**src/rtl/bpsk_frame_tx.sv**
```systemverilog
// Purpose : frames one AXI-stream message as preamble, start code, length, body,
//           CRC-8 and postamble, optionally differentially encodes it, and emits
//           upsampled +/-1 fixed-point symbols on the DAC sample strobe.
// Latency : 1 clock from the tlast beat to the transmit states; the first symbol
//           then waits for the next new_sample strobe.
// Backpr. : s_axis_tready is high only in LOAD/DRAIN with en high. A beat is
//           taken when tvalid && tready. en low freezes all state.
// Ports   : clk, rst (async, active-high), en, new_sample,
//           s_axis_tdata/tvalid/tlast/tready, sample, busy, frame_done, overflow.
module bpsk_frame_tx #(
  parameter int SYMBOL_WIDTH = 16,
  parameter int SYMBOL_FRAC = 14,
  parameter int SPS = 120,
  parameter int SYNC_LEN = 32,
  parameter int START_CODE_LEN = 11,
  parameter logic [START_CODE_LEN-1:0] START_CODE = 11'b11100010010,
  parameter int MAX_LEN = 256,
  parameter int LEN_WIDTH = 8,
  parameter bit CRC_EN = 1'b1,
  parameter bit DIFF_ENC = 1'b0
) (
  input  logic                    clk,
  input  logic                    rst,
  input  logic                    en,
  input  logic                    new_sample,
  input  logic [7:0]              s_axis_tdata,
  input  logic                    s_axis_tvalid,
  input  logic                    s_axis_tlast,
  output logic                    s_axis_tready,
  output logic [SYMBOL_WIDTH-1:0] sample,
  output logic                    busy,
  output logic                    frame_done,
  output logic                    overflow
);

  localparam int SPS_W = $clog2(SPS);
  localparam int NW    = $clog2(MAX_LEN + 1);
  localparam int AW    = (MAX_LEN > 1) ? $clog2(MAX_LEN) : 1;
  // Bit counter must hold the longest field: body, sync, start code or length.
  localparam int F1 = (8 * MAX_LEN > SYNC_LEN) ? 8 * MAX_LEN : SYNC_LEN;
  localparam int F2 = (F1 > START_CODE_LEN) ? F1 : START_CODE_LEN;
  localparam int F3 = (F2 > LEN_WIDTH) ? F2 : LEN_WIDTH;
  localparam int BW = $clog2(F3 + 1);

  localparam logic [SYMBOL_WIDTH-1:0]   SYM_POS = SYMBOL_WIDTH'(1) << SYMBOL_FRAC;
  localparam logic [SYMBOL_WIDTH-1:0]   SYM_NEG = SYMBOL_WIDTH'(0) - SYM_POS;
  localparam logic [START_CODE_LEN-1:0] SC_TOP  = {1'b1, {(START_CODE_LEN-1){1'b0}}};
  localparam logic [LEN_WIDTH-1:0]      LEN_TOP = {1'b1, {(LEN_WIDTH-1){1'b0}}};

  typedef enum logic [3:0] {
    IDLE, LOAD, DRAIN, PRESYNC, STARTCODE, LEN, BODY, CRC, POSTSYNC
  } state_t;

  state_t               state;
  logic [7:0]           body_mem [MAX_LEN];
  logic [NW-1:0]        n;
  logic [7:0]           crc;
  logic                 d_prev;
  logic                 b2b;       // message arrived straight after POSTSYNC: skip preamble
  logic [BW-1:0]        bit_cnt;
  logic [SPS_W-1:0]     sps_cnt;

  logic                 tx_state;
  logic                 enc_state;
  logic                 tx_bit;
  logic                 sym_bit;
  logic [BW-1:0]        field_len;
  logic [7:0]           body_byte;
  logic [LEN_WIDTH-1:0] len_field;
  logic                 wr_en;

  function automatic logic [7:0] crc8_byte(input logic [7:0] c, input logic [7:0] d);
    logic [7:0] r;
    r = c ^ d;
    for (int i = 0; i < 8; i++) r = r[7] ? ((r << 1) ^ 8'h07) : (r << 1);
    return r;
  endfunction

  assign s_axis_tready = en && (state == LOAD || state == DRAIN);
  assign busy          = (state != IDLE);
  assign tx_state      = (state != IDLE) && (state != LOAD) && (state != DRAIN);
  assign enc_state     = DIFF_ENC && (state == STARTCODE || state == LEN ||
                                      state == BODY || state == CRC);
  assign len_field     = LEN_WIDTH'(n - NW'(1));
  assign body_byte     = body_mem[bit_cnt[AW+2:3]];
  assign sym_bit       = enc_state ? (tx_bit ^ d_prev) : tx_bit;
  assign wr_en         = en && (state == LOAD) && s_axis_tvalid;

  // Current field length and the raw bit at bit_cnt, MSB first. Masks shifted by
  // bit_cnt keep the indexing width-clean for any parameter set.
  always_comb begin
    field_len = BW'(SYNC_LEN);
    tx_bit    = 1'b0;
    case (state)
      PRESYNC, POSTSYNC: begin
        field_len = BW'(SYNC_LEN);
        tx_bit    = bit_cnt[0];
      end
      STARTCODE: begin
        field_len = BW'(START_CODE_LEN);
        tx_bit    = |(START_CODE & (SC_TOP >> bit_cnt));
      end
      LEN: begin
        field_len = BW'(LEN_WIDTH);
        tx_bit    = |(len_field & (LEN_TOP >> bit_cnt));
      end
      BODY: begin
        field_len = BW'({n, 3'b000});
        tx_bit    = |(body_byte & (8'h80 >> bit_cnt[2:0]));
      end
      CRC: begin
        field_len = BW'(8);
        tx_bit    = |(crc & (8'h80 >> bit_cnt[2:0]));
      end
      default: ;
    endcase
  end

  // Body buffer has no reset; its contents only matter below N.
  always_ff @(posedge clk) begin
    if (wr_en) body_mem[n[AW-1:0]] <= s_axis_tdata;
  end

  always_ff @(posedge clk or posedge rst) begin
    if (rst) begin
      state      <= IDLE;
      n          <= '0;
      crc        <= '0;
      d_prev     <= 1'b0;
      b2b        <= 1'b0;
      bit_cnt    <= '0;
      sps_cnt    <= '0;
      sample     <= '0;
      frame_done <= 1'b0;
      overflow   <= 1'b0;
    end else begin
      frame_done <= 1'b0;
      overflow   <= 1'b0;
      if (en) begin
        case (state)
          IDLE: begin
            if (s_axis_tvalid) begin
              state <= LOAD;
              n     <= '0;
              crc   <= '0;
              b2b   <= 1'b0;
            end
          end
          LOAD: begin
            if (s_axis_tvalid) begin
              n   <= n + NW'(1);
              crc <= crc8_byte(crc, s_axis_tdata);
              if (s_axis_tlast) begin
                state  <= b2b ? STARTCODE : PRESYNC;
                d_prev <= 1'b0;
              end else if (n == NW'(MAX_LEN - 1)) begin
                overflow <= 1'b1;
                state    <= DRAIN;
              end
            end
          end
          DRAIN: begin
            if (s_axis_tvalid && s_axis_tlast) begin
              state  <= b2b ? STARTCODE : PRESYNC;
              d_prev <= 1'b0;
            end
          end
          default: ;
        endcase

        if (new_sample) begin
          if (!tx_state) begin
            sample <= '0;
          end else begin
            // First strobe of a bit carries the symbol, the rest are zero-stuffed.
            if (sps_cnt == '0) begin
              sample <= sym_bit ? SYM_POS : SYM_NEG;
              if (enc_state) d_prev <= sym_bit;
            end else begin
              sample <= '0;
            end
            if (sps_cnt == SPS_W'(SPS - 1)) begin
              sps_cnt <= '0;
              if (bit_cnt == field_len - BW'(1)) begin
                bit_cnt <= '0;
                case (state)
                  PRESYNC: begin
                    state  <= STARTCODE;
                    d_prev <= 1'b0;
                  end
                  STARTCODE: state <= LEN;
                  LEN:       state <= BODY;
                  BODY:      state <= CRC_EN ? CRC : POSTSYNC;
                  CRC:       state <= POSTSYNC;
                  POSTSYNC: begin
                    frame_done <= 1'b1;
                    if (s_axis_tvalid) begin
                      state <= LOAD;
                      n     <= '0;
                      crc   <= '0;
                      b2b   <= 1'b1;
                    end else begin
                      state <= IDLE;
                    end
                  end
                  default: state <= IDLE;
                endcase
              end else begin
                bit_cnt <= bit_cnt + BW'(1);
              end
            end else begin
              sps_cnt <= sps_cnt + SPS_W'(1);
            end
          end
        end
      end
    end
  end

endmodule

```
**config.mk**
```make
export PLATFORM = asap7
export DESIGN_NAME = bpsk_frame_tx
export DESIGN_NICKNAME = d
export VERILOG_FILES = /design/src/rtl/bpsk_frame_tx.sv
export SDC_FILE = /design/constraint.sdc
export NUM_CORES = 2
export LEC_CHECK = 0
export BUFFER_PORTS_ARGS = -buffer_cell BUFx4_ASAP7_75t_R
export CAP_MARGIN = 5
export CORE_UTILIZATION = 50
export CORNER = TC
export CTS_BUF_LIST = BUFx8_ASAP7_75t_R
export DETAILED_ROUTE_END_ITERATION = 16
export PLACE_DENSITY_LB_ADDON = 0.3
export SLEW_MARGIN = 0
export SYNTH_ARGS = -nofsm -noshare
export SYNTH_HDL_FRONTEND = slang
export SYNTH_SLANG_ARGS = --single-unit
```
**constraint.sdc**
```tcl
# times in ps, capacitances in fF
create_clock -name clk -period 975 [get_ports clk]
set_input_delay 48.75 -clock clk [delete_from_list [all_inputs] [get_ports clk]]
set_output_delay 48.75 -clock clk [all_outputs]
set_load 0.5 [all_outputs]
```
; Word level (Yosys, flattened, before mapping)
; Memories as Yosys holds them, arrays and structs flattened.
; Cells that the tools add are included.
[word_totals]
wordCells = 129
output_inout_bits = 20
in_bits = 14
ram_bits = 2048
mem_count = 1
regBits = 59
[memory_table]
columns = name, depth, word_bits, rd, rd_clocked_by_memory_dff, write_ports, line
row1 = body_mem, 256, 8, 1, 0, 1, 55  ; logic [7:0] body_mem [MAX_LEN];
[op_classes]
bitwise_logic = 12
eq_ne = 13
addsub = 5
n_reduce_logical = 19
n_shift = 3
muxes = 67
[op_table]
columns = operator, n
row1 = $mux 9, 8
row2 = $mux 8, 8
row3 = $mux 16, 3
row4 = $mux 4, 9
row5 = $pmux 12 s3, 1
row6 = $mux 3, 9
row7 = $and 8x8->8, 3
row8 = $not 3->3, 8
row9 = $pmux 4 s6, 1
row10 = $reduce_or 8->1, 3
row11 = $mux 1, 22
row12 = $pmux 9 s2, 1
row13 = $eq 4x3->1 const B, 4
row14 = $pmux 8 s2, 1
row15 = $add 12x1->12 const B, 1
row16 = $eq 12x12->1, 1
row17 = $mux 12, 1
row18 = $pmux 4 s3, 1
row19 = $shr 11x12->11 const A, 1
row20 = $shr 8x12->8 const A, 1
row21 = $sub 12x1->12 const B, 1
row22 = $add 9x1->9 const B, 1
row23 = $eq 9x8->1 const B, 1
row24 = $eq 4x2->1 const B, 2
row25 = 21 further kinds, 27

; Logic depth before layout (Yosys ltp)
[depth]
word_depth = 25
ltp_mapped = 15
ltp_nobuf = 10

; Least setup slack after synthesis
; Ideal clock, no wire load.
[synth_timing]
kind = reg2reg
start = register bit_cnt[4]
end = register sample[15]
slack_ps = 503.4
stages_incl_launch_ff = 15
arrival_time_ps = 448.4
required_ps = 951.8
path_buffers = 5
setup_time_ps = 23.2
cell_sequence = DFFASRHQNx1 BUFx2 INVx1 BUFx2 BUFx2 BUFx2 BUFx2 OAI21x1 AO21x1 OA211x2 OR3x1 AO221x1 OR3x1 AO32x1 OAI21x1
[synth_via]
elab_chain_cells = 7
word_cells_on_any_way = 12
cone_classes = shift (2) / mux (4) / bitwise (2) / reduce/logical (3) / memory (1)
[synth_rtl]
columns = item, line
row1 = start: declaration, 60  ; logic [BW-1:0] bit_cnt;
row2 = start signal: assignment, 209  ; bit_cnt <= bit_cnt + BW'(1);
row3 = $mem_v2 256x8 or $shr 8x12->8 (tied branches), -
row4 = $and 8x8->8 (on tied branches), "109, 105"
row5 = $reduce_or 8->1 (on tied branches), "109, 105"
row6 = $pmux 1 s5 (*), 94  ; case (state)
row7 = $mux 16 (*), 177  ; sample <= sym_bit ? SYM_POS : SYM_NEG;
row8 = $mux 16 (*), 176  ; if (sps_cnt == '0) begin
row9 = $mux 16 (*), 172  ; if (!tx_state) begin
row10 = end signal: assignment, 177
row11 = end: declaration, 30  ; output logic [SYMBOL_WIDTH-1:0] sample,
; Mark *: on every way between the ends. The rest lies on a longest branch, timed or not.
; A chain may end at the register's enable or synchronous reset.

; Worst setup path in the final report
; Ends and elaborated chain as after synthesis.

==> results.ini <==
[floorplanning]
starting_utilization_of_the_core_area_pct = 50.14
row_count = 197
die_height_um = 55.29
core_um2 = 2832
area_of_the_die_um2 = 3057
fp.dieW_um = 55.29
pin_count = 34

[cells_and_area]
finish.instance_area_um2 = 1449
final_cells = 11433
area_added_between_synthesis_and_finish_pct = 2.058
n_antenna_cell = 0
final_common_cell = AO21x1_ASAP7_75t_R
fin_nets = 10670
post-route-util_pct = 51.17
leading_cell_types_in_the_layout_fill_and_taps_excluded = AO21x1_ASAP7_75t_R (2602), NOR2x1_ASAP7_75t_R (2252), DFFHQNx1_ASAP7_75t_R (2048)
drive_above_1_share_pct = 17.90

[setup_path]
worst_path_largest_cell_delay_ps = 135
critPathRequiredTime_ps = 1090
critical_path.slowest_cell = DFFASRHQNx1_ASAP7_75t_R
crit_chain = INVx4 > BUFx10 > OA211x2 > OR3x1 > AND3x1 > OR5x1 > OA211x2 > OA21x2 > OR4x1 > OR4x1 > OAI21x1
path_class = flop to flop
timing.critical_path.fanout_max = 74
setup.worst_path.start_class = flop
critPathArrivalTime_ps = 882
cp-end-kind = flop
path_delay_family = simple AND/OR/NAND/NOR gates
critical_path.n_buffers_inverters = 2

[clocking]
cts_tree = done
cts.reportedPaths.clkPinSlew_ps = 16
htree_levels = 4
numCtsBuffers = 246
skew_pair_late_insertion_delay_ps = 135
clkSinkCount = 2093
cts_post_setup_buffers_inserted = 0
clock_root_buffer = BUFx8_ASAP7_75t_R
clock_path_buffers = 4

[timing]
final.min_clock_period_ps = 767.1
worst-slew-pin-transition_ps = 368.9
unrepaired_setup_endpoints_after_global_routing = false
timing.final.hold_violations = 0
max_slew_headroom_at_the_worst_pin_pct = -15.28
final-max-slew-violation-count = 84
final_min_period_over_clock_period_pct = 78.68
fmax_mhz = 1304
clock-skew-final_ps = 14.53
timing.setup.tns_ps = 0
setup_violations = 0

[global_route]
wire_length_of_the_first_global_routing_pass_mm = 51.18
grt_overflow_total = 0
first_global_vias = 85345
grt.total_usage_pct = 13.25
grt_max_degree = 155

[drt]
post-route-drc-count = 0
detail_route.wirelength.m2_mm = 12.93
routed-wl-m3_mm = 16.72
m4_routed_wirelength_mm = 4.671
first_iter_violations = 2252
route.detailed.vias_per_inst = 8.614
total_via_count_after_detailed_routing = 98483
wirelength_mm = 35.27
routed_wire_length_per_instance_um = 3.085
detailedRoute.firstPassIterationCount = 5
antenna_violating_nets_post_route = 0

[placed_design]
detailedPlacementHpwl_mm = 21.11
gpl.final_weighted_congestion = 0.6073
dp_cells = 10953
placedInstanceArea_um2 = 1383
numPortBuffers = 19

[yosys]
synth_fa_ha_area_share_pct = 0
postSynthRegisterBits = 2093
avgSynthCellArea_um2 = 0.1274
synth_compound_area_share_pct = 25.32
synth_area_leaders = DFFHQNx1_ASAP7_75t_R (42%), AO21x1_ASAP7_75t_R (16%), NOR2x1_ASAP7_75t_R (14%)
ys_types = 42
synthesis.instances = 11149
number_of_warning_messages_in_the_yosys_log = 1
synth_seq_area_share_pct = 43.26
synth_largest_type_area_fraction_pct = 42.06
mappedNetlistArea_um2 = 1420
post_synth_xor_area_fraction_pct = 0.3840
post-synth-top-area-cell = DFFHQNx1_ASAP7_75t_R
main_combinational_cell_family_by_area_after_synthesis = compound AO/OA/AOI/OAI gates
yosys.area_share.simple_pct = 24.65

[status]
result_of_the_run = finished, violations left
violations_in_the_final_reports = slew limit

[power]
power_per_cell_area_nw_per_um2 = 3246
total_leakage_power_nw = 1447
ir_drop_uv = 1469
power.total_mw = 4.705

[hold_path]
worstHoldPathType = input port to async pin

[job]
count_of_maximum_capacitance_violations = 0

==> per-stage QoR <==
stage               hold slack, ps  setup slack (ps)
detailed placement           63.07             252.8
global placement             62.73             258.4
floorplan                    60.02             503.4
finish                       16.16             207.9
global route                 5.473             216.1
CTS                         0.1026             249.7
==> logic make-up (layout without fill, tap and decap cells) <==
| logic type | after synthesis | count (layout) |
|---|---|---|
| compound gates | 3653 | 3653 |
| xor+xnor | 34 | 34 |
| other cells | 2 | 59 |
| simple gates | 3966 | 3966 |
| buf+inv | 1401 | 1035 |
| flops | 2093 | 2093 |
==> final cells by class <==
cell class / count / area [µm²]
tie cells: 59 / 2.581
clock buffers: 324 / 56.69
well taps: 593 / 17.29
fillers: 13546 / 1383
flip-flops and latches: 2093 / 614.3
multi-input cells: 7653 / 715.0
clock inverters: 108 / 5.963
inverters: 430 / 18.94
repair buffers: 173 / 18.49
==> layer usage <==
| metal | vias to the layer above | track usage [%] | part of all wire (%) |
|---|---|---|---|
| M6 | 2 | 0.003982 | 0.034 |
| M4 | 774 | 3.986 | 13 |
| M2 | 54355 | 31.70 | 37 |
| M5 | 12 | 2.305 | 2.7 |
| M3 | 6987 | 26.70 | 47 |
| M1 | 36353 | - | - |
| M7 | - | 0 | 0.0057 |
==> registers in the layout (all words and copies together), names as in the netlist <==
name,count
b2b,1
state,4
bit_cnt,12
sample,2
sps_cnt,7
n,9
frame_done,1
crc,8
body_mem,2048
overflow,1
==> synthesized netlist by cell type <==
library cell             instances
AO22x1_ASAP7_75t_R              26
OR3x2_ASAP7_75t_R                1
AND3x2_ASAP7_75t_R               1
OR3x1_ASAP7_75t_R              136
NOR2x2_ASAP7_75t_R              20
TIELOx1_ASAP7_75t_R              1
BUFx6f_ASAP7_75t_R               5
DFFASRHQNx1_ASAP7_75t_R         45
AO31x2_ASAP7_75t_R               1
NOR2x1_ASAP7_75t_R            2252
TIEHIx1_ASAP7_75t_R              1
AOI21x1_ASAP7_75t_R             16
OR2x2_ASAP7_75t_R               84
BUFx4f_ASAP7_75t_R               1
OAI21x1_ASAP7_75t_R            123
OA21x2_ASAP7_75t_R             152
OR5x1_ASAP7_75t_R               11
BUFx3_ASAP7_75t_R               44
XOR2x2_ASAP7_75t_R               8
AO32x1_ASAP7_75t_R              16
OA22x2_ASAP7_75t_R               5
AND5x1_ASAP7_75t_R               8
AOI211x1_ASAP7_75t_R            41
AO221x1_ASAP7_75t_R             39
OAI22x1_ASAP7_75t_R             13
XNOR2x2_ASAP7_75t_R             26
OR4x1_ASAP7_75t_R               58
AOI22x1_ASAP7_75t_R             44
AND2x2_ASAP7_75t_R             539
OA211x2_ASAP7_75t_R            443
BUFx2_ASAP7_75t_R              921
AO21x1_ASAP7_75t_R            2602
AO222x2_ASAP7_75t_R             52
AOI221x1_ASAP7_75t_R             3
OA31x2_ASAP7_75t_R               3
AO33x2_ASAP7_75t_R              74
AND4x1_ASAP7_75t_R              16
INVx1_ASAP7_75t_R              430
DFFHQNx1_ASAP7_75t_R          2048
NOR3x1_ASAP7_75t_R               3
AND3x1_ASAP7_75t_R             103
NAND2x1_ASAP7_75t_R            734
==> where the power goes <==
part,internal [mW],switching [mW],leakage (nW)
Clock,1.14,0.918,81.5
Sequential,2.54,0.0107,441
Combinational,0.0293,0.0679,924
Total,3.71,0.996,1450
==> worst register-to-register path, delay by kind of cell, from the launching register on <==
| family | cells | stage delay (ps) |
|---|---|---|
| AO/OA/AOI/OAI | 4 | 243 |
| buffers and inverters | 2 | 172 |
| flip-flops | 1 | 135 |
| AND/OR/NAND/NOR | 5 | 199 |
==> path summary, 6_finish.rpt <==
kind                                         from                         end  slack, ps  depth (start not counted)
max in group asynchronous                     rst        frame_done$_DFF_PP0_        887                          7
hold reg to reg                   b2b$_DFFE_PP0P_             b2b$_DFFE_PP0P_         62                          1
hold / removal                                rst          crc[2]$_DFFE_PP0P_         16                          6
setup reg to reg           bit_cnt[4]$_DFFE_PP0P_      sample[15]$_DFFE_PP0P_        208                         11
min in group clk                  s_axis_tdata[4]  body_mem[153][4]$_DFFE_PP_         19                          4
setup / recovery           bit_cnt[4]$_DFFE_PP0P_      sample[15]$_DFFE_PP0P_        208                         11
==> repair_timing <==
item | 4_1_cts | 5_1_grt
hold buffers | 47 | 0
endpoints found under the hold margin | 458 | 0
endpoints found under the setup margin | 0 | 0
No activity file was read; power rests on OpenSTA's default activity.
